### src/rtl/hmmm_loader_pkg.sv
// Shared definitions for the hmmm boot/IO sequencer.
//   HMMM_ADDR_W / HMMM_DATA_W : default RAM address and bus word widths.
//   state_t                   : 3-bit loader state encoding.
package hmmm_loader_pkg;
  localparam int HMMM_ADDR_W = 8;
  localparam int HMMM_DATA_W = 16;

  typedef enum logic [2:0] {
    ST_IDLE      = 3'd0,
    ST_RSTC      = 3'd1,
    ST_WAIT_WORD = 3'd2,
    ST_ADDR      = 3'd3,
    ST_DATA      = 3'd4,
    ST_RUN       = 3'd5,
    ST_HALTED    = 3'd6
  } state_t;
endpackage

### src/rtl/hmmm_loader_if.sv
// Signal bundle between the host wrapper / hmmm core and the loader.
//   host load side : load_start, abort, load_len, word_valid/word_data/word_ready
//   core side      : core_rst, pgrm_addr, pgrm_data, bus_out, bus_oe, bus_in,
//                    core_read, core_write, core_halt
//   host io side   : in_valid/in_data/in_ready, out_valid/out_data
//   status         : running, done, io_underflow
// modport slave is the loader; modport master is everything around it.
interface hmmm_loader_if
  import hmmm_loader_pkg::*;
#(
  parameter int ADDR_W = HMMM_ADDR_W,
  parameter int DATA_W = HMMM_DATA_W
);
  logic              load_start;
  logic              abort;
  logic [ADDR_W-1:0] load_len;
  logic              word_valid;
  logic [DATA_W-1:0] word_data;
  logic              word_ready;
  logic              core_rst;
  logic              pgrm_addr;
  logic              pgrm_data;
  logic [DATA_W-1:0] bus_out;
  logic              bus_oe;
  logic [DATA_W-1:0] bus_in;
  logic              core_read;
  logic              core_write;
  logic              core_halt;
  logic              in_valid;
  logic [DATA_W-1:0] in_data;
  logic              in_ready;
  logic              out_valid;
  logic [DATA_W-1:0] out_data;
  logic              running;
  logic              done;
  logic              io_underflow;

  modport slave (
    input  load_start, abort, load_len, word_valid, word_data,
           bus_in, core_read, core_write, core_halt, in_valid, in_data,
    output word_ready, core_rst, pgrm_addr, pgrm_data, bus_out, bus_oe,
           in_ready, out_valid, out_data, running, done, io_underflow
  );

  modport master (
    output load_start, abort, load_len, word_valid, word_data,
           bus_in, core_read, core_write, core_halt, in_valid, in_data,
    input  word_ready, core_rst, pgrm_addr, pgrm_data, bus_out, bus_oe,
           in_ready, out_valid, out_data, running, done, io_underflow
  );
endinterface

### src/rtl/hmmm_loader_io.sv
// RUN-phase in/out servicing for the hmmm core.
//   clk, rst     : clock, async active-high reset
//   running      : enables all servicing (loader is in RUN)
//   clr          : clears the sticky underflow flag
//   core_read    : core executes an in instruction
//   core_write   : core executes an out instruction and drives bus_in
//   bus_in       : sampled hmmm bus
//   in_valid/in_data/in_ready : host input stream (in_ready is combinational)
//   bus_out/bus_oe            : loader's contribution to the shared bus
//   out_valid/out_data        : one-cycle pulse carrying the word the core wrote
//   io_underflow              : sticky, core read with no input available
module hmmm_loader_io
  import hmmm_loader_pkg::*;
#(
  parameter int DATA_W = HMMM_DATA_W
) (
  input  logic              clk,
  input  logic              rst,
  input  logic              running,
  input  logic              clr,
  input  logic              core_read,
  input  logic              core_write,
  input  logic [DATA_W-1:0] bus_in,
  input  logic              in_valid,
  input  logic [DATA_W-1:0] in_data,
  output logic              in_ready,
  output logic [DATA_W-1:0] bus_out,
  output logic              bus_oe,
  output logic              out_valid,
  output logic [DATA_W-1:0] out_data,
  output logic              io_underflow
);
  logic              rd_active;
  logic              wr_active;
  logic              out_valid_reg;
  logic [DATA_W-1:0] out_data_reg;
  logic              underflow_reg;

  assign rd_active = running & core_read;
  assign wr_active = running & core_write;
  assign in_ready  = rd_active & in_valid;
  // Never contend with the core: it owns the bus during an out instruction.
  assign bus_oe    = rd_active & ~core_write;
  // Starved reads see zero rather than stale data; the core is not stalled.
  assign bus_out   = in_ready ? in_data : '0;

  always_ff @(posedge clk or posedge rst) begin
    if (rst) begin
      out_valid_reg <= 1'b0;
      out_data_reg  <= '0;
      underflow_reg <= 1'b0;
    end else begin
      out_valid_reg <= wr_active;
      if (wr_active) out_data_reg <= bus_in;
      if (clr) underflow_reg <= 1'b0;
      else if (rd_active & ~in_valid) underflow_reg <= 1'b1;
    end
  end

  assign out_valid    = out_valid_reg;
  assign out_data     = out_data_reg;
  assign io_underflow = underflow_reg;
endmodule

### src/rtl/hmmm_loader.sv
// Boot/IO sequencer for one hmmm core: holds the core in reset, streams a
// program into core RAM (address cycle then data cycle per word), releases the
// core and services its in/out instructions until halt.
//   clk  : system clock (shared with the core)
//   rst  : asynchronous active-high reset
//   lif  : hmmm_loader_if.slave carrying the host, core and status signals
module hmmm_loader
  import hmmm_loader_pkg::*;
#(
  parameter int ADDR_W = HMMM_ADDR_W,
  parameter int DATA_W = HMMM_DATA_W
) (
  input  logic          clk,
  input  logic          rst,
  hmmm_loader_if.slave  lif
);
  state_t            state_reg, state_next;
  logic [ADDR_W-1:0] len_reg, len_next;
  logic [ADDR_W-1:0] addr_reg, addr_next;
  logic [ADDR_W-1:0] count_reg, count_next;
  logic [DATA_W-1:0] word_reg, word_next;
  logic [ADDR_W-1:0] count_inc;
  logic              start_ok;
  logic              running;
  logic              io_bus_oe;
  logic [DATA_W-1:0] io_bus_out;

  assign count_inc = count_reg + ADDR_W'(1);

  always_ff @(posedge clk or posedge rst) begin
    if (rst) begin
      state_reg <= ST_IDLE;
      len_reg   <= '0;
      addr_reg  <= '0;
      count_reg <= '0;
      word_reg  <= '0;
    end else begin
      state_reg <= state_next;
      len_reg   <= len_next;
      addr_reg  <= addr_next;
      count_reg <= count_next;
      word_reg  <= word_next;
    end
  end

  always_comb begin
    state_next = state_reg;
    len_next   = len_reg;
    addr_next  = addr_reg;
    count_next = count_reg;
    word_next  = word_reg;
    start_ok   = 1'b0;
    if (lif.abort) begin
      state_next = ST_IDLE;
    end else begin
      case (state_reg)
        ST_IDLE: begin
          if (lif.load_start) begin
            start_ok   = 1'b1;
            len_next   = lif.load_len;
            addr_next  = '0;
            count_next = '0;
            // Zero length keeps the existing RAM image and just runs it.
            state_next = (lif.load_len == '0) ? ST_RUN : ST_WAIT_WORD;
          end
        end
        ST_HALTED: begin
          if (lif.load_start) begin
            start_ok   = 1'b1;
            len_next   = lif.load_len;
            state_next = ST_RSTC;
          end
        end
        ST_RSTC: begin
          addr_next  = '0;
          count_next = '0;
          state_next = (len_reg == '0) ? ST_RUN : ST_WAIT_WORD;
        end
        ST_WAIT_WORD: begin
          if (lif.word_valid) begin
            word_next  = lif.word_data;
            state_next = ST_ADDR;
          end
        end
        ST_ADDR: state_next = ST_DATA;
        ST_DATA: begin
          addr_next  = addr_reg + ADDR_W'(1);
          count_next = count_inc;
          state_next = (count_inc == len_reg) ? ST_RUN : ST_WAIT_WORD;
        end
        ST_RUN: begin
          if (lif.core_halt) state_next = ST_HALTED;
        end
        default: state_next = ST_IDLE;
      endcase
    end
  end

  assign running = (state_reg == ST_RUN);

  hmmm_loader_io #(.DATA_W(DATA_W)) u_io (
    .clk          (clk),
    .rst          (rst),
    .running      (running),
    .clr          (start_ok | lif.abort),
    .core_read    (lif.core_read),
    .core_write   (lif.core_write),
    .bus_in       (lif.bus_in),
    .in_valid     (lif.in_valid),
    .in_data      (lif.in_data),
    .in_ready     (lif.in_ready),
    .bus_out      (io_bus_out),
    .bus_oe       (io_bus_oe),
    .out_valid    (lif.out_valid),
    .out_data     (lif.out_data),
    .io_underflow (lif.io_underflow)
  );

  // All state-decoded outputs come straight off state_reg, so an async reset
  // drops them immediately and word_ready has no path from word_valid.
  assign lif.core_rst   = (state_reg == ST_IDLE) | (state_reg == ST_RSTC);
  assign lif.word_ready = (state_reg == ST_WAIT_WORD);
  assign lif.pgrm_addr  = (state_reg == ST_ADDR);
  assign lif.pgrm_data  = (state_reg == ST_DATA);
  assign lif.running    = running;
  assign lif.done       = (state_reg == ST_HALTED);
  assign lif.bus_oe     = (state_reg == ST_ADDR) | (state_reg == ST_DATA) | io_bus_oe;

  always_comb begin
    lif.bus_out = '0;
    case (state_reg)
      ST_ADDR: lif.bus_out = DATA_W'(addr_reg);
      ST_DATA: lif.bus_out = word_reg;
      ST_RUN:  lif.bus_out = io_bus_out;
      default: lif.bus_out = '0;
    endcase
  end
endmodule

### src/flat_wrapper.sv
// flat-port wrapper written by rule: the top's interface ports become plain ports
module hmmm_loader_flat import hmmm_loader_pkg::*;
#(
  parameter int ADDR_W = HMMM_ADDR_W,
  parameter int DATA_W = HMMM_DATA_W
)
  (clk, rst, lif_load_start, lif_abort, lif_load_len, lif_word_valid, lif_word_data, lif_bus_in, lif_core_read, lif_core_write, lif_core_halt, lif_in_valid, lif_in_data, lif_word_ready, lif_core_rst, lif_pgrm_addr, lif_pgrm_data, lif_bus_out, lif_bus_oe, lif_in_ready, lif_out_valid, lif_out_data, lif_running, lif_done, lif_io_underflow);
  hmmm_loader_if #(.ADDR_W(ADDR_W), .DATA_W(DATA_W)) lif_i ();
  input  logic clk;
  input  logic rst;
  input wire logic [$bits(lif_i.load_start)-1:0] lif_load_start;
  input wire logic [$bits(lif_i.abort)-1:0] lif_abort;
  input wire logic [$bits(lif_i.load_len)-1:0] lif_load_len;
  input wire logic [$bits(lif_i.word_valid)-1:0] lif_word_valid;
  input wire logic [$bits(lif_i.word_data)-1:0] lif_word_data;
  input wire logic [$bits(lif_i.bus_in)-1:0] lif_bus_in;
  input wire logic [$bits(lif_i.core_read)-1:0] lif_core_read;
  input wire logic [$bits(lif_i.core_write)-1:0] lif_core_write;
  input wire logic [$bits(lif_i.core_halt)-1:0] lif_core_halt;
  input wire logic [$bits(lif_i.in_valid)-1:0] lif_in_valid;
  input wire logic [$bits(lif_i.in_data)-1:0] lif_in_data;
  output wire logic [$bits(lif_i.word_ready)-1:0] lif_word_ready;
  output wire logic [$bits(lif_i.core_rst)-1:0] lif_core_rst;
  output wire logic [$bits(lif_i.pgrm_addr)-1:0] lif_pgrm_addr;
  output wire logic [$bits(lif_i.pgrm_data)-1:0] lif_pgrm_data;
  output wire logic [$bits(lif_i.bus_out)-1:0] lif_bus_out;
  output wire logic [$bits(lif_i.bus_oe)-1:0] lif_bus_oe;
  output wire logic [$bits(lif_i.in_ready)-1:0] lif_in_ready;
  output wire logic [$bits(lif_i.out_valid)-1:0] lif_out_valid;
  output wire logic [$bits(lif_i.out_data)-1:0] lif_out_data;
  output wire logic [$bits(lif_i.running)-1:0] lif_running;
  output wire logic [$bits(lif_i.done)-1:0] lif_done;
  output wire logic [$bits(lif_i.io_underflow)-1:0] lif_io_underflow;
  assign lif_i.load_start = lif_load_start;
  assign lif_i.abort = lif_abort;
  assign lif_i.load_len = lif_load_len;
  assign lif_i.word_valid = lif_word_valid;
  assign lif_i.word_data = lif_word_data;
  assign lif_i.bus_in = lif_bus_in;
  assign lif_i.core_read = lif_core_read;
  assign lif_i.core_write = lif_core_write;
  assign lif_i.core_halt = lif_core_halt;
  assign lif_i.in_valid = lif_in_valid;
  assign lif_i.in_data = lif_in_data;
  assign lif_word_ready = lif_i.word_ready;
  assign lif_core_rst = lif_i.core_rst;
  assign lif_pgrm_addr = lif_i.pgrm_addr;
  assign lif_pgrm_data = lif_i.pgrm_data;
  assign lif_bus_out = lif_i.bus_out;
  assign lif_bus_oe = lif_i.bus_oe;
  assign lif_in_ready = lif_i.in_ready;
  assign lif_out_valid = lif_i.out_valid;
  assign lif_out_data = lif_i.out_data;
  assign lif_running = lif_i.running;
  assign lif_done = lif_i.done;
  assign lif_io_underflow = lif_i.io_underflow;
  hmmm_loader #(.ADDR_W(ADDR_W), .DATA_W(DATA_W)) u_core (.clk(clk), .rst(rst), .lif(lif_i));
endmodule
### config.mk
export PLATFORM = ihp-sg13g2
export DESIGN_NAME = hmmm_loader_flat
export DESIGN_NICKNAME = d
export VERILOG_FILES = /design/src/rtl/hmmm_loader_pkg.sv /design/src/rtl/hmmm_loader_if.sv /design/src/rtl/hmmm_loader_io.sv /design/src/rtl/hmmm_loader.sv /design/src/flat_wrapper.sv
export SDC_FILE = /design/constraint.sdc
export NUM_CORES = 1
export LEC_CHECK = 0
export BUFFER_PORTS_ARGS = -buffer_cell sg13g2_buf_2
export CAP_MARGIN = 5
export CORE_ASPECT_RATIO = 0.7
export CORE_MARGIN = 24
export CORE_UTILIZATION = 50
export CTS_BUF_LIST = sg13g2_buf_16
export DETAILED_ROUTE_END_ITERATION = 12
export MAX_ROUTING_LAYER = Metal4
export PLACE_DENSITY = 0.77
export SKIP_LAST_GASP = 1
export SLEW_MARGIN = 5
export SYNTH_ARGS = -nofsm -noshare
export SYNTH_HDL_FRONTEND = slang
export SYNTH_SLANG_ARGS = --single-unit
### constraint.sdc
create_clock -name clk -period 3.3 [get_ports clk]
set_input_delay 0.99 -clock clk [delete_from_list [all_inputs] [get_ports clk]]
set_output_delay 0.99 -clock clk [all_outputs]
set_load 0.03 [all_outputs]
### ihp-sg13g2_excerpts/config.mk
# Excerpt of ihp-sg13g2/config.mk
# The design's config.mk overrides what is set with ?=.
export DONT_USE_CELLS += \
sg13g2_lgcp_1 \
sg13g2_sighold \
sg13g2_slgcp_1 \
sg13g2_dfrbp_2
export IO_PLACER_V ?= Metal2
export IO_PLACER_H ?= Metal3
export CORE_MARGIN ?= 17.5
export PLACE_DENSITY ?= 0.65
export MIN_ROUTING_LAYER    ?= Metal2
export MAX_ROUTING_LAYER    ?= Metal5
### ihp-sg13g2_excerpts/tech.lef
# Excerpt of ihp-sg13g2/lef/sg13g2_tech.lef
LAYER Metal1
  TYPE ROUTING ;
  DIRECTION HORIZONTAL ;
  PITCH 0.42 ;
  WIDTH 0.16 ;
END Metal1
LAYER Metal2
  TYPE ROUTING ;
  DIRECTION VERTICAL ;
  PITCH 0.48 ;
  WIDTH 0.20 ;
END Metal2
LAYER Metal3
  TYPE ROUTING ;
  DIRECTION HORIZONTAL ;
  PITCH 0.42 ;
  WIDTH 0.20 ;
END Metal3
LAYER Metal4
  TYPE ROUTING ;
  DIRECTION VERTICAL ;
  PITCH 0.48 ;
  WIDTH 0.20 ;
END Metal4
LAYER Metal5
  TYPE ROUTING ;
  DIRECTION HORIZONTAL ;
  PITCH 0.42 ;
  WIDTH 0.20 ;
END Metal5
# Excerpt of ihp-sg13g2/lef/sg13g2_stdcell.lef
SITE CoreSite
  CLASS CORE ;
  SIZE 0.48 BY 3.78 ;
END CoreSite
### ihp-sg13g2_excerpts/setRC.tcl
# Excerpt of ihp-sg13g2/setRC.tcl
# kohm/um and pF/um, for estimates until the routed wires are extracted.
set_layer_rc -layer Metal2 -resistance 2.53519E-03 -capacitance 1.69121E-04
set_layer_rc -layer Metal3 -resistance 1.54329E-03 -capacitance 1.82832E-04
set_layer_rc -layer Metal4 -resistance 6.31424E-04 -capacitance 1.66454E-04
set_layer_rc -layer Metal5 -resistance 6.84051E-04 -capacitance 8.57431E-05
set_wire_rc -signal -resistance 2.07259E-03 -capacitance 1.73072E-04
set_wire_rc -clock -resistance 2.48603E-03 -capacitance 1.44812E-04
### ihp-sg13g2_excerpts/cells.lib
/* An excerpt, not the whole library; the values are those that the flow read. Cells: for some kinds
   of gate, the type with the most total area after synthesis of the first run. Some cells of the
   worst setup path after synthesis of the first run are included. Some of that path's arcs have
   their delay table, with only the index points near the path's slews and loads. Where several
   tables fit an arc's edges, the slowest sets its delay; tables that set no delay on this path are
   left out. Everything else is left out. */
/* ihp-sg13g2/lib/sg13g2_stdcell_typ_1p20V_25C.lib */
library (sg13g2_stdcell_typ_1p20V_25C) {
  delay_model : table_lookup;
  capacitive_load_unit (1,pf);
  leakage_power_unit : "1pW";
  time_unit : "1ns";
  voltage_unit : "1V";
  nom_temperature : 25;
  nom_voltage : 1.2;
  operating_conditions (sg13g2_stdcell_typ_1p20V_25C) {
    process : 1;
    temperature : 25;
    voltage : 1.2;
  }
  lu_table_template (TIMING_DELAY_7x7ds1) {
    variable_1 : input_net_transition;
    variable_2 : total_output_net_capacitance;
  }
  cell (sg13g2_a22oi_1) {
    area : 10.8486;
    pin (Y) {
      direction : "output";
      function : "!((A1*A2)+(B1*B2))";
      timing () {
        related_pin : "B1";
        timing_sense : negative_unate;
        timing_type : combinational;
        when : "(A1 * !A2)";
        cell_fall (TIMING_DELAY_7x7ds1) {
          index_1 ("0.0186, 0.0966");
          index_2 ("0.001, 0.0234, 0.039");
          values ( \
            "0.0392895, 0.132523, 0.196442", \
            "0.0650739, 0.169775, 0.234439" \
          );
        }
      }
    }
    pin (A1) {
      direction : "input";
      capacitance : 0.00310361;
      rise_capacitance : 0.00308057;
      fall_capacitance : 0.00312665;
    }
    pin (A2) {
      direction : "input";
      capacitance : 0.00309569;
      rise_capacitance : 0.00314706;
      fall_capacitance : 0.00304433;
    }
    pin (B1) {
      direction : "input";
      capacitance : 0.00303787;
      rise_capacitance : 0.00317505;
      fall_capacitance : 0.0029007;
    }
    pin (B2) {
      direction : "input";
      capacitance : 0.00301539;
      rise_capacitance : 0.00307879;
      fall_capacitance : 0.002952;
    }
  }
  cell (sg13g2_and3_1) {
    area : 12.7008;
    pin (X) {
      direction : "output";
      function : "(A*B*C)";
      timing () {
        related_pin : "B";
        timing_sense : positive_unate;
        timing_type : combinational;
        cell_rise (TIMING_DELAY_7x7ds1) {
          index_1 ("0.0186, 0.0966, 0.174");
          index_2 ("0.001, 0.0234, 0.039");
          values ( \
            "0.0991048, 0.174572, 0.218677", \
            "0.129781, 0.205969, 0.250111", \
            "0.152556, 0.230409, 0.27465" \
          );
        }
      }
    }
    pin (A) {
      direction : "input";
      capacitance : 0.00253572;
      rise_capacitance : 0.0025286;
      fall_capacitance : 0.00254283;
    }
    pin (B) {
      direction : "input";
      capacitance : 0.00251441;
      rise_capacitance : 0.00255653;
      fall_capacitance : 0.00247229;
    }
    pin (C) {
      direction : "input";
      capacitance : 0.00252248;
      rise_capacitance : 0.00257661;
      fall_capacitance : 0.00246835;
    }
  }
  cell (sg13g2_buf_2) {
    area : 9.072;
    pin (X) {
      direction : "output";
      function : "A";
      timing () {
        related_pin : "A";
        timing_sense : positive_unate;
        timing_type : combinational;
        cell_rise (TIMING_DELAY_7x7ds1) {
          index_1 ("0.0186, 0.0966");
          index_2 ("0.001, 0.0468");
          values ( \
            "0.0560683, 0.126202", \
            "0.0935084, 0.164723" \
          );
        }
      }
    }
    pin (A) {
      direction : "input";
      capacitance : 0.00261926;
      rise_capacitance : 0.002663;
      fall_capacitance : 0.00257552;
    }
  }
  cell (sg13g2_buf_8) {
    area : 23.5872;
    pin (X) {
      direction : "output";
      function : "A";
      timing () {
        related_pin : "A";
        timing_sense : positive_unate;
        timing_type : combinational;
        cell_rise (TIMING_DELAY_7x7ds1) {
          index_1 ("0.0186, 0.0966, 0.174");
          index_2 ("0.001, 0.1872");
          values ( \
            "0.0558704, 0.128711", \
            "0.0936785, 0.167695", \
            "0.118276, 0.194256" \
          );
        }
      }
    }
    pin (A) {
      direction : "input";
      capacitance : 0.00856578;
      rise_capacitance : 0.00870885;
      fall_capacitance : 0.00842272;
    }
  }
  cell (sg13g2_dfrbpq_1) {
    area : 48.9888;
    cell_leakage_power : 510.516;
    pin (Q) {
      direction : "output";
      function : "IQ";
    }
    pin (CLK) {
      direction : "input";
      capacitance : 0.00276968;
      rise_capacitance : 0.00296935;
      fall_capacitance : 0.00253673;
    }
    pin (D) {
      direction : "input";
      capacitance : 0.00141962;
      rise_capacitance : 0.00140953;
      fall_capacitance : 0.00142972;
    }
    pin (RESET_B) {
      direction : "input";
      capacitance : 0.00508666;
      rise_capacitance : 0.00509659;
      fall_capacitance : 0.00507838;
    }
    ff (IQ,IQN) {
      clear : "RESET_B'";
      clocked_on : "CLK";
      next_state : "D";
    }
  }
  cell (sg13g2_inv_1) {
    area : 5.4432;
    pin (Y) {
      direction : "output";
      function : "!(A)";
      timing () {
        related_pin : "A";
        timing_sense : negative_unate;
        timing_type : combinational;
        cell_rise (TIMING_DELAY_7x7ds1) {
          index_1 ("0.0186, 0.0966");
          index_2 ("0.0234, 0.039");
          values ( \
            "0.0848969, 0.128137", \
            "0.127379, 0.172342" \
          );
        }
      }
    }
    pin (A) {
      direction : "input";
      capacitance : 0.00286745;
      rise_capacitance : 0.0029192;
      fall_capacitance : 0.00281571;
    }
  }
  cell (sg13g2_mux2_1) {
    area : 18.144;
    cell_leakage_power : 246.339;
    pin (X) {
      direction : "output";
      function : "(!S*A0)+(S*A1)";
    }
    pin (A0) {
      direction : "input";
      capacitance : 0.00278055;
      rise_capacitance : 0.00282301;
      fall_capacitance : 0.00273808;
    }
    pin (A1) {
      direction : "input";
      capacitance : 0.00288461;
      rise_capacitance : 0.0029269;
      fall_capacitance : 0.00284232;
    }
    pin (S) {
      direction : "input";
      capacitance : 0.00505031;
      rise_capacitance : 0.00509659;
      fall_capacitance : 0.00500403;
    }
  }
  cell (sg13g2_o21ai_1) {
    area : 9.072;
    cell_leakage_power : 126.64;
    pin (Y) {
      direction : "output";
      function : "!((A1+A2)*B1)";
    }
    pin (A1) {
      direction : "input";
      capacitance : 0.00337155;
      rise_capacitance : 0.00346418;
      fall_capacitance : 0.00327892;
    }
    pin (A2) {
      direction : "input";
      capacitance : 0.0033406;
      rise_capacitance : 0.00352754;
      fall_capacitance : 0.00315366;
    }
    pin (B1) {
      direction : "input";
      capacitance : 0.00320963;
      rise_capacitance : 0.00329962;
      fall_capacitance : 0.00311964;
    }
  }
}
Word level (Yosys, flattened, before mapping)
Cells that the tools add are included.
- input bits: 65
- register bits after elaboration: 61
- output and inout port bits: 42
- reductions and logical operators: 10
- add/sub/neg operators: 2
- equal/unequal tests: 12
- mux-type cells: 19
- bitwise gates (word level): 12
- operator list (operator ; count):
    $pmux 16 s3 ; 1
    $pmux 8 s3 ; 2
    $mux 3 ; 8
    $pmux 3 s7 ; 1
    $add 8x1->8 const B ; 2
    $logic_not 8->1 ; 2
    $mux 16 ; 1
    $ne 3x3->1 const B ; 4
    $eq 3x3->1 const B ; 3
    $reduce_and 3->1 ; 3
    $eq 8x8->1 ; 1
    $mux 8 ; 1
    $eq 3x2->1 const B ; 2
    $and 1x1->1 ; 5
    $mux 1 ; 5
    $or 1x1->1 ; 4
    $reduce_and 4->1 ; 1
    $eq 3x1->1 const B ; 1
    $logic_not 3->1 ; 1
    $not 1->1 ; 3
    $reduce_bool 3->1 ; 1
    $ne 2x2->1 const B ; 1
    $reduce_bool 2->1 ; 1
    $reduce_or 2->1 ; 1

Depth between registers and ports, before layout
Gate-level depths: netlist of the first run.
- depth in word-level cells: 6
- depth in mapped cells: 8
- depth with buffers taken out: 6

Hierarchy
A second synthesis of the first run with hierarchy kept.
- cell total of the unflattened synthesis: 352
- area total of the unflattened synthesis: 6054.6 um^2
- by module, submodules not included (module ; cells each ; instances ; area each (um^2) ; seq. area each (um^2)):
    hmmm_loader ; 290 ; 1 ; 4592.2 ; 2106.5
    hmmm_loader_io ; 62 ; 1 ; 1462.4 ; 881.8

Worst setup path after synthesis of the first run
OpenSTA, ideal clock, no wires.
- path type: input -> output
- start point: in lif_in_valid
- end point: out lif_bus_out[14]
- stages: 5
- path buffers: 2
- arrival: 1.489 ns
- path slack: 0.821 ns
- cell sequence: and3_1 > buf_2 > buf_8 > a22oi_1 > inv_1
- longest elaborated chain between the ends: 3
- RTL lines (what ; RTL line ; RTL):
    start, declared ; flat_wrapper.sv:20 ; input wire logic [$bits(lif_i.in_valid)-1:0] lif_in_valid;
    $and 1x1->1 ; hmmm_loader_io.sv:41 ; assign in_ready = rd_active & in_valid;
    named net lif_in_ready ; flat_wrapper.sv:28 ; output wire logic [$bits(lif_i.in_ready)-1:0] lif_in_ready;
    $mux 16 ; hmmm_loader_io.sv:45 ; assign bus_out = in_ready ? in_data : '0;
    $pmux 16 s3 ; hmmm_loader.sv:131 ; case (state_reg)
    end, declared ; flat_wrapper.sv:26 ; output wire logic [$bits(lif_i.bus_out)-1:0] lif_bus_out;
The timed path passes the listed nets, and every way through them passes these cells.

Final worst setup path of the first run
- start point: in lif_core_read
- end point: out lif_bus_out[14]
- longest elaborated chain between the ends: 4
- RTL lines (what ; RTL line ; RTL):
    start, declared ; flat_wrapper.sv:17 ; input wire logic [$bits(lif_i.core_read)-1:0] lif_core_read;
    $and 1x1->1 ; hmmm_loader_io.sv:39 ; assign rd_active = running & core_read;
    $and 1x1->1 ; hmmm_loader_io.sv:41 ;
    $mux 16 ; hmmm_loader_io.sv:45 ;
    $pmux 16 s3 ; hmmm_loader.sv:131 ;
Every way passes these cells.

Use of the excerpt's cells after synthesis of the first run
- cells by type (library cell ; count ; area (um^2)):
    dfrbpq_1 ; 61 ; 2988.3
    mux2_1 ; 39 ; 707.6
    o21ai_1 ; 29 ; 263.1
    a22oi_1 ; 19 ; 206.1
    inv_1 ; 18 ; 98.0
    buf_8 ; 4 ; 94.3
    buf_2 ; 6 ; 54.4
    and3_1 ; 4 ; 50.8
    other types (28) ; 139 ; 1431.6
    all cells ; 319 ; 5894.3

Slew, load and delay along the worst setup path after synthesis of the first run
OpenSTA, ideal clock, no wires.
- path type: input -> output
- input arrival: 0.9900 ns
- arc by arc (library cell ; pins ; edges ; slew at the input (ns) ; fanout ; load (pF) ; cell delay (ns) ; output arrival (ns)):
    and3_1 ; B to X ; rise to rise ; 0.0000 ; 1 ; 0.0027 ; 0.0974 ; 1.0874
    buf_2 ; A to X ; rise to rise ; 0.0328 ; 8 ; 0.0309 ; 0.1089 ; 1.1962
    buf_8 ; A to X ; rise to rise ; 0.0735 ; 10 ; 0.0579 ; 0.1050 ; 1.3012
    a22oi_1 ; B1 to Y ; rise to fall ; 0.0439 ; 1 ; 0.0028 ; 0.0555 ; 1.3568
    inv_1 ; A to Y ; fall to rise ; 0.0710 ; 1 ; 0.0300 ; 0.1322 ; 1.4890
- arrival: 1.4890 ns
- required time: 2.3100 ns
- path slack: 0.8210 ns

==> out/summary.txt, run 1 <==
Critical-path top delay cell -> buf_1
Lkg Pwr -> 0.297 uW
Setup TNS -> 0 ps
worst vdd ir -> 5.83 mV
clock network power share -> 0.305
Initial Util -> 0.523
Mapped Nets -> 384
clk root buf -> buf_16
Max Fclk -> 0.371 GHz
Well Taps -> 0
DP HPWL -> 10,000 um
Core ar. -> 11,300 um^2
vias in the first global route -> 3,012
Final Util -> 0.673
DIE AREA -> 24,700 um^2
row count -> 23
number of max-cap violations -> 0
Slew HR -> 0.842
Synth Flop Type -> dfrbpq_1
setup violators final -> 0
leading area contributor after synthesis -> dfrbpq_1
ANT cells -> 0
final hold vios -> 0
switching power share of the total -> 0.249
first-pass GRT wire length -> 19,700 um
Via Count -> 2,725
final WL -> 12,800 um
initial antenna violation count -> 0
Final Cycle Share -> 0.817
fin crit period -> 2690 ps
worst path arrival time -> 1700 ps
CTS tree -> done
largest net degree at the start of global routing -> 17
clock sinks -> 61
WP data required -> 2310 ps
drt initial violations -> 149
Comb power frac -> 0.247
Antenna Nets Post-Route -> 0
syn avg cell area -> 18.5 um^2
Worst Setup Start Kind -> primary input
wire per inst -> 28.0 um
Max Slew Vio Count -> 0
Pwr Density -> 440 nW/um^2
Placer Congestion -> 0.710
Slew @ Worst Pin -> 396 ps
pins over their fanout limit -> 1
status -> complete, but fails checks
sw power -> 831 uW
Multi-input gate area -> 2530 um^2
CP most frequent cell -> buf_2
cts repair resizes -> 0
worst skew pair latency -> 210 ps
max incr delay on CP -> 200 ps
clk slew on worst S/H paths -> 20 ps
CTS H-tree lvls -> 4
CP Class -> primary input to primary output
CP Max Fanout -> 8
RSZ-0062 raised after global routing -> no
postcts setup bufs -> 0
top post-synthesis cells by count -> 61 x dfrbpq_1, 39 x mux2_1, 29 x nand2_1, 29 x o21ai_1, 19 x a22oi_1
share of cells above drive strength 1 -> 0.301
GRT Residual Overflow -> 0
top cells by area, synth -> dfrbpq_1 51%, mux2_1 12%, o21ai_1 4.5%, nand2_1 3.6%, a22oi_1 3.5%
I/O pin cnt -> 107
Seq. cell area -> 2990 um^2
setup ws final -> 605 ps
Die Height -> 139 um
Post-Synthesis Cells -> 319
CTS buffer count -> 17
Clock Path Buffers -> 2
failing checks -> fanout limit
number of fill cells -> 493
port bufs -> 106
Layout Nets -> 519
area share of the largest cell type after synthesis -> 0.507
via/cell ratio -> 5.99
Min-Delay Path Class -> flip-flop to flip-flop
Place WS -> 601 ps
die width -> 178 um
total track usage -> 0.0986
hold buffers post-CTS -> 0
crit-path cells -> buf_2, and3_1, buf_1, a22oi_1, inv_1, buf_2
post-synthesis sequential area ratio -> 0.507
Mapped Area -> 5890 um^2
synthesized flop and latch total -> 61
Synth cell types -> 36
R2R setup slack -> 1610 ps
Reg power frac -> 0.448
Final Cell Area -> 7580 um^2
most common cell in the netlist -> dfrbpq_1
crit path capture type -> primary output
Layout area overhead -> 28.6%
clock skew -> 6.23 ps
Ys Warns -> 1
TritonRoute pass-1 iters -> 4
Residual DRC -> 0
Placed Area -> 6790 um^2
Internal -> 2500 uW
[kinds of logic (layout without fill, tap and decap cells)]
kind of cell	count (synthesis)	in the layout	share of synthesized area
AO/OA/AOI/OAI	65	65	0.110
multiplexers	45	45	0.140
flip-flops	61	61	0.507
buffers and inverters	37	173	0.0631
AND/OR/NAND/NOR	105	105	0.165
XOR/XNOR	6	6	0.0148
[metal layers]
layer   wire length (um)  vias up  global-route usage
Metal2              6820     1241               0.172
Metal4               126        0                   0
Metal5                 0        -                   -
Metal1                 -     1440                   -
Metal3              5810       44               0.118
[worst max-delay path, delay by kind of cell]
family | cells | cell delay [ps]
AOI/OAI and AO/OA | 1 | 100
buffers and inverters | 4 | 420
and+or+nand+nor | 1 | 190
[layout by cell type (no fill, tap or decap), types with 2 or more instances in the layout]
master	n
buf_2	107
dfrbpq_1	61
mux2_1	39
nand2_1	29
o21ai_1	29
buf_1	28
inv_1	21
a22oi_1	19
buf_16	17
nor2_1	15
a21oi_1	11
and2_1	8
nand3_1	7
nand4_1	6
nand2b_1	6
nor4_1	6
mux2_2	6
nor3_1	5
nand3b_1	5
a21o_1	5
and3_1	4
xnor2_1	4
nor2b_1	4
nor2b_2	2
xor2_1	2
[final cells by class]
class / count / area share
Inverter: 18 / 0.0129
Clock buffer: 17 / 0.102
Timing Repair Buffer: 135 / 0.155
Sequential cell: 61 / 0.394
Clock inverter: 3 / 0.00215
Multi-Input combinational cell: 221 / 0.334
[stage by stage]
step	power [uW]	hold slack (ps)	cells
final	3330	304	455
after global routing	3470	319	455
after CTS	3340	308	455
after detailed placement	2320	294	435
after global placement	2300	293	435
after floorplan	2090	271	319
[power groups by stage]
stage	sequential, uW	clock [uW]	combinational [uW]
floorplan	1550	0	537
global placement	1490	0	806
detailed placement	1500	0	821
CTS	1500	1020	827
global route	1520	1060	895
finish	1490	1020	824
[worst paths after layout]
| check | start | endpoint | depth (start not counted) |
|---|---|---|---|
| max | lif_core_read | lif_bus_out[14] | 6 |
| min | u_core.addr_reg[7]$_DFFE_PP0P_ | u_core.addr_reg[7]$_DFFE_PP0P_ | 1 |
| max reg2reg | u_core.state_reg[2]$_DFFE_PP0P_ | u_core.addr_reg[3]$_DFFE_PP0P_ | 7 |
| min reg2reg | u_core.addr_reg[7]$_DFFE_PP0P_ | u_core.addr_reg[7]$_DFFE_PP0P_ | 1 |
| max in group asynchronous | rst | u_core.word_reg[12]$_DFFE_PP0P_ | 5 |
| min in group asynchronous | rst | u_core.u_io.out_data[1]$_DFFE_PP0P_ | 2 |
Note: power is estimated with default switching activity, not from simulation.
==> run 2: changes to the inputs <==
--- a/config.mk
+++ b/config.mk
@@ -5,11 +5,12 @@
 export SDC_FILE = /design/constraint.sdc
 export NUM_CORES = 1
 export LEC_CHECK = 0
+export ABC_AREA = 1
 export BUFFER_PORTS_ARGS = -buffer_cell sg13g2_buf_2
 export CAP_MARGIN = 5
 export CORE_ASPECT_RATIO = 0.7
 export CORE_MARGIN = 24
-export CORE_UTILIZATION = 50
+export CORE_UTILIZATION = 47
 export CTS_BUF_LIST = sg13g2_buf_16
 export DETAILED_ROUTE_END_ITERATION = 12
 export MAX_ROUTING_LAYER = Metal4
==> constraint.sdc (replaced) <==
create_clock -name clk -period 2.17 [get_ports clk]
set_input_delay 0.651 -clock clk [delete_from_list [all_inputs] [get_ports clk]]
set_output_delay 0.651 -clock clk [all_outputs]
set_load 0.03 [all_outputs]
==> run 2 against run 1 <==
Against the previous run: design area down 2.2%; utilization fell by 1.5 points; first-iteration DRC count is 18% higher; sequential power increased by 38%; highest routed layer unchanged; the flow still finishes with violations (fanout limit); via count is 0.11% higher.
==> out/summary.txt, run 2 <==
Final Cell Area -> 7420 um^2 (-2.2%)
clock network power share -> 0.364 (+0.059)
Antenna Nets Post-Route -> 0 (unchanged)
clk root buf -> buf_16
DIE AREA -> 24,700 um^2 (-0.12%)
port bufs -> 106 (unchanged)
max incr delay on CP -> 150 ps (-50 ps)
Via Count -> 2,728 (+0.11%)
worst skew pair latency -> 210 ps (about the same)
Post-Synthesis Cells -> 328 (+2.8%)
I/O pin cnt -> 107 (unchanged)
final hold vios -> 0 (unchanged)
Core ar. -> 11,300 um^2 (unchanged)
TritonRoute pass-1 iters -> 4 (unchanged)
CTS tree -> done
WP data required -> 1520 ps (-790 ps)
Ys Warns -> 1 (unchanged)
Metal4 GRT Util -> 0.00109 (+0.00109)
Mapped Area -> 5530 um^2 (-6.2%)
Slew @ Worst Pin -> 327 ps (-69.7 ps)
GR Util Metal3 -> 0.108 (-0.0105)
crit-path cells -> buf_2, nor2b_2, nand2_2, buf_1, o21ai_1, buf_2
top cells by area, synth -> dfrbpq_1 54%, mux2_1 11%, nand2_1 7.2%, o21ai_1 4.3%, inv_1 4.0%
CP most frequent cell -> buf_2
initial antenna violation count -> 0 (unchanged)
Synth Flop Type -> dfrbpq_1
Lkg Pwr -> 0.302 uW (+1.6%)
Final Cycle Share -> 0.920
Final Util -> 0.658 (-0.0147)
Placed Area -> 6600 um^2 (-2.8%)
wire per inst -> 27.2 um (-3.1%)
hold buffers post-CTS -> 0 (unchanged)
final WL -> 12,800 um (+0.74%)
status -> complete, but fails checks
syn avg cell area -> 16.9 um^2 (-8.7%)
Initial Util -> 0.491 (-0.0322)
setup violators final -> 0 (unchanged)
Slew HR -> 0.870 (+0.0278)
Critical-path top delay cell -> buf_2
clk slew on worst S/H paths -> 20 ps (about the same)
Mapped Nets -> 393 (+2.3%)
drt initial violations -> 176 (+18%)
clock skew -> 2.28 ps (-3.94 ps)
DP HPWL -> 10,400 um (+4.1%)
CTS buffer count -> 17 (unchanged)
placed cells -> 450 (+3.4%)
setup ws final -> 173 ps (-432 ps)
Comb power frac -> 0.146 (-0.101)
Layout area overhead -> 34.1%
first-pass GRT wire length -> 19,400 um (-1.3%)
row count -> 23 (unchanged)
number of max-cap violations -> 0 (unchanged)
synthesized flop and latch total -> 61 (unchanged)
CP Max Fanout -> 7 (-1)
most common cell in the netlist -> dfrbpq_1
Worst Setup Start Kind -> primary input
switching power share of the total -> 0.207 (-0.0420)
die width -> 178 um (about the same)
Reg power frac -> 0.490 (+0.042)
GR Metal2 Demand/Resource -> 0.185 (+0.0127)
Layout Cells excl Fill -> 473 (+4.0%)
fin crit period -> 2000 ps
Clock Path Buffers -> 2 (unchanged)
share of cells above drive strength 1 -> 0.294 (-0.00723)
Setup TNS -> 0 ps (unchanged)
sw power -> 872 uW (+5.0%)
worst vdd ir -> 5.93 mV (+1.6%)
Residual DRC -> 0 (unchanged)
Layout Nets -> 537 (+3.5%)
GRT Residual Overflow -> 0 (unchanged)
worst path arrival time -> 1350 ps (-350 ps)
most used routing layer -> Metal2
Internal -> 3340 uW (+33%)
Pwr Density -> 567 nW/um^2 (+29%)
post-synthesis sequential area ratio -> 0.540 (+0.0332)
largest net degree at the start of global routing -> 17 (unchanged)
Place WS -> 81.0 ps (-520 ps)
Max Slew Vio Count -> 0 (unchanged)
Min-Delay Path Class -> flip-flop to flip-flop
total track usage -> 0.0987 (+0.000141)
Well Taps -> 0 (unchanged)
CP Class -> primary input to primary output
Placer Congestion -> 0.689 (-3.0%)
clock sinks -> 61 (unchanged)
Max Fclk -> 0.501 GHz
CTS H-tree lvls -> 4 (unchanged)
Die Height -> 139 um (about the same)
leading area contributor after synthesis -> dfrbpq_1
vias in the first global route -> 2,829 (-6.1%)
most common cell after layout, fill and taps aside -> buf_2
crit path capture type -> primary output
pins over their fanout limit -> 1 (unchanged)
RSZ-0062 raised after global routing -> no
top post-synthesis cells by count -> 61 x dfrbpq_1, 55 x nand2_1, 41 x inv_1
failing checks -> fanout limit
ANT cells -> 0 (unchanged)
area share of the largest cell type after synthesis -> 0.540 (+0.0332)
most frequent cells in the layout -> 106 x buf_2, 61 x dfrbpq_1, 55 x nand2_1
via/cell ratio -> 5.77 (-3.7%)
Synth cell types -> 26 (-28%)
## run 2: changes by cell type in the layout (fill, tap and decap cells not counted), moves of 5 or more
cell,change
nor2_1,+9
nand3_1,+7
and2_1,-5
a22oi_1,-11
a21o_1,-5
nand3b_1,-5
nand2_1,+26
inv_1,+22
mux2_2,-6
## run 2: cell type report
cell class	instances	area (um^2)
flip-flops and latches	61	2990
multi-input cells	215	2230
clock buffers	17	771
clock inverters	3	16.3
inverters	44	247
fillers	531	3850
repair buffers	133	1160
## run 2: power groups by stage
stage	Clock, uW	Sequential (uW)	Combinational [uW]
global route	1590	2090	682
finish	1530	2060	614
floorplan	0	2060	397
global placement	0	2060	598
detailed placement	0	2070	611
CTS	1550	2060	616
## run 2: worst paths after layout
path / from / endpoint / slack (ps) / depth (start not counted)
hold / removal: u_core.u_io.io_underflow$_DFFE_PP0P_ / u_core.u_io.io_underflow$_DFFE_PP0P_ / 300 / 2
setup / recovery: lif_core_read / lif_bus_out[2] / 170 / 6
min in group asynchronous: rst / u_core.state_reg[1]$_DFFE_PP0P_ / 730 / 2
max in group asynchronous: rst / u_core.count_reg[6]$_DFFE_PP0P_ / 950 / 4
setup reg to reg: u_core.state_reg[2]$_DFFE_PP0P_ / u_core.count_reg[5]$_DFFE_PP0P_ / 600 / 10
hold reg to reg: u_core.u_io.io_underflow$_DFFE_PP0P_ / u_core.u_io.io_underflow$_DFFE_PP0P_ / 300 / 2
## run 2: what timing repair did
item | CTS | global route
resized for setup | 0 | 2
setup buffers | 0 | 3
endpoints found under the setup margin | 0 | 11
## run 2: routing by layer
layer	share of wire	routed length [um]
Metal2	0.56	7140
Metal3	0.41	5300
Metal4	0.031	402
Metal5	0	0
## run 2: kinds of logic (layout without fill, tap and decap cells)
family          after synthesis  in the layout  share of synthesized area
compound gates               44             44                     0.0747
flops                        61             61                      0.540
buf+inv                      52            197                     0.0574
simple gates                129            129                      0.195
mux                          35             35                      0.115
xor+xnor                      7              7                     0.0184
## run 2: worst max-delay path: cells and delay by family
kind / cells / cell delay, ps
buffers and inverters: 3 / 330
AND/OR/NAND/NOR: 2 / 250
AO/OA/AOI/OAI: 1 / 110
## run 2: per-stage QoR
stage                     power, uW  hold WS (ps)
after floorplan                2460           278
after global placement         2660           294
after detailed placement       2680           295
after CTS                      4230           304
after global routing           4370           320
final                          4210           300
==> run 3: changes to the inputs <==
--- a/config.mk
+++ b/config.mk
@@ -10,11 +10,11 @@
 export CAP_MARGIN = 5
 export CORE_ASPECT_RATIO = 0.7
 export CORE_MARGIN = 24
-export CORE_UTILIZATION = 47
+export CORE_UTILIZATION = 50
 export CTS_BUF_LIST = sg13g2_buf_16
 export DETAILED_ROUTE_END_ITERATION = 12
 export MAX_ROUTING_LAYER = Metal4
-export PLACE_DENSITY = 0.77
+export PLACE_DENSITY = 0.78
 export SKIP_LAST_GASP = 1
 export SLEW_MARGIN = 5
 export SYNTH_ARGS = -nofsm -noshare
==> constraint.sdc (replaced) <==
create_clock -name clk -period 2.1 [get_ports clk]
set_input_delay 0.63 -clock clk [delete_from_list [all_inputs] [get_ports clk]]
set_output_delay 0.63 -clock clk [all_outputs]
set_load 0.03 [all_outputs]
==> run 3 against run 2 <==
Against the previous run: the flow still finishes with violations (fanout limit); critical path depth is the same; largest power group unchanged; power grew 3.4%; combinational power grew 4.1%; routed wire length is essentially flat; utilization grew 5.3 points; die area shrank 4.2%; clock-buffer cell count is the same; flip-flop and latch count is the same; non-clock buffer count shrank 2; worst setup slack lost 25 ps; via count shrank 0.22%; critical path type is now flip-flop to primary output; largest cell class unchanged.
==> out/summary.txt, run 3 (synthesized netlist as in run 2, its figures left out) <==
worst path arrival time -> 1320 ps (-30 ps)
fin crit period -> 1950 ps
Max Fclk -> 0.512 GHz
initial antenna violation count -> 0 (unchanged)
Placer Congestion -> 0.720 (+4.5%)
drt initial violations -> 203 (+15%)
I/O pin cnt -> 107 (unchanged)
Residual DRC -> 0 (unchanged)
most common cell after layout, fill and taps aside -> buf_2
Slew @ Worst Pin -> 395 ps (+67.9 ps)
clock skew -> 8.05 ps (+5.76 ps)
share of cells above drive strength 1 -> 0.301 (+0.00762)
RSZ-0062 raised after global routing -> no
Well Taps -> 0 (unchanged)
Min-Delay Path Class -> flip-flop to flip-flop
row count -> 22 (-4.3%)
Metal3 routed WL -> 5930 um (+12%)
DIE AREA -> 23,600 um^2 (-4.2%)
Antenna Nets Post-Route -> 0 (unchanged)
Final Cell Area -> 7410 um^2 (-0.12%)
wire per inst -> 27.3 um (+0.52%)
total track usage -> 0.104 (+0.00504)
Layout area overhead -> 33.9%
Layout Nets -> 535 (-0.37%)
clock sinks -> 61 (unchanged)
WP data required -> 1470 ps (-50 ps)
Initial Util -> 0.531 (+0.0400)
CP Class -> flip-flop to primary output
Lkg Pwr -> 0.254 uW (-16%)
CTS H-tree lvls -> 4 (unchanged)
critical register-to-register path startpoint -> u_core.state_reg[1]$_DFFE_PP0P_
crit path capture type -> primary output
first-pass GRT wire length -> 19,400 um (-0.11%)
CP Max Fanout -> 6 (-1)
failing checks -> fanout limit
Max Slew Vio Count -> 0 (unchanged)
Placed Area -> 6610 um^2 (about the same)
setup violators final -> 0 (unchanged)
clk slew on worst S/H paths -> 20 ps (about the same)
ANT cells -> 0 (unchanged)
CTS buffer count -> 17 (unchanged)
CTS tree -> done
final hold vios -> 0 (unchanged)
WL Metal2 -> 6800 um (-4.8%)
origin of the worst min-delay path -> u_core.u_io.io_underflow$_DFFE_PP0P_
largest net degree at the start of global routing -> 17 (unchanged)
Via Count -> 2,722 (-0.22%)
DP HPWL -> 10,500 um (+0.53%)
Clock Path Buffers -> 2 (unchanged)
Core ar. -> 10,400 um^2 (-7.5%)
Worst Setup Start Kind -> flip-flop
TritonRoute pass-1 iters -> 4 (unchanged)
Setup crit start -> u_core.state_reg[0]$_DFFE_PP0P_
clk root buf -> buf_16
most frequent cells in the layout -> 109 x buf_2, 61 x dfrbpq_1, 55 x nand2_1
die width -> 174 um (-2.2%)
Max Used Layer -> Metal4
worst vdd ir -> 6.27 mV (+5.7%)
Metal4 Wirelength -> 124 um (-69%)
status -> complete, but fails checks
Slew HR -> 0.843 (-0.0271)
number of max-cap violations -> 0 (unchanged)
Die Height -> 136 um (-2.0%)
vias in the first global route -> 2,864 (+1.2%)
Final Cycle Share -> 0.930
via/cell ratio -> 5.78 (+0.20%)
worst skew pair latency -> 210 ps (about the same)
GRT Residual Overflow -> 0 (unchanged)
port bufs -> 106 (unchanged)
final WL -> 12,900 um (about the same)
Setup TNS -> 0 ps (unchanged)
Pwr Density -> 588 nW/um^2 (+3.6%)
pins over their fanout limit -> 1 (unchanged)
[run 3: final timing paths]
| check | to | slack (ps) | depth (start not counted) |
|---|---|---|---|
| worst max-delay path | lif_bus_out[3] | 150 | 6 |
| worst min-delay path | u_core.u_io.io_underflow$_DFFE_PP0P_ | 290 | 2 |
| worst max register to register | u_core.word_reg[10]$_DFFE_PP0P_ | 550 | 7 |
| worst min register to register | u_core.u_io.io_underflow$_DFFE_PP0P_ | 290 | 2 |
| max in group asynchronous | u_core.word_reg[14]$_DFFE_PP0P_ | 890 | 4 |
| min in group asynchronous | u_core.u_io.io_underflow$_DFFE_PP0P_ | 730 | 2 |
[run 3: final cells by class]
cell class	count	area, um^2
Timing Repair Buffer	131	1160
Sequential cell	61	2990
Clock inverter	3	16.3
Fill cell	444	3010
Inverter	44	247
Multi-Input combinational cell	215	2230
Clock buffer	17	771
[run 3: what timing repair did]
item / CTS / global route
endpoints found under the hold margin: 0 / 0
setup buffers: 0 / 1
hold buffers: 0 / 0
endpoints found under the setup margin: 0 / 15
gates resized for setup: 0 / 2
[run 3: through the flow]
step	hold WS, ps	power, uW	std cells	setup WS (ps)	util
2_1_floorplan	278	2540	328	169	-
3_3_place_gp	278	2750	450	125	0.634
3_5_place_dp	282	2770	450	108	0.634
4_1_cts	288	4360	470	77.5	0.710
5_1_grt	302	4510	471	7.25	0.711
6_report	289	4350	471	148	0.711
[run 3: worst max-delay path, cell delays in order (launching register included)]
cell and delay, ps:
dfrbpq_1 250, inv_2 80, nor3_1 280, buf_2 200, a22oi_1 90, o21ai_1 60, buf_2 140
[run 3: power by group]
group	internal, uW	switching [uW]	total [uW]
logic	293	346	639
registers	1990	140	2130
clock network	1170	417	1590
total	3450	903	4350
[run 3: layer usage]
metal,vias to the layer above,GRT usage
Metal2,1261,0.178
Metal4,0,0
Metal5,-,-
Metal1,1416,-
Metal3,45,0.125
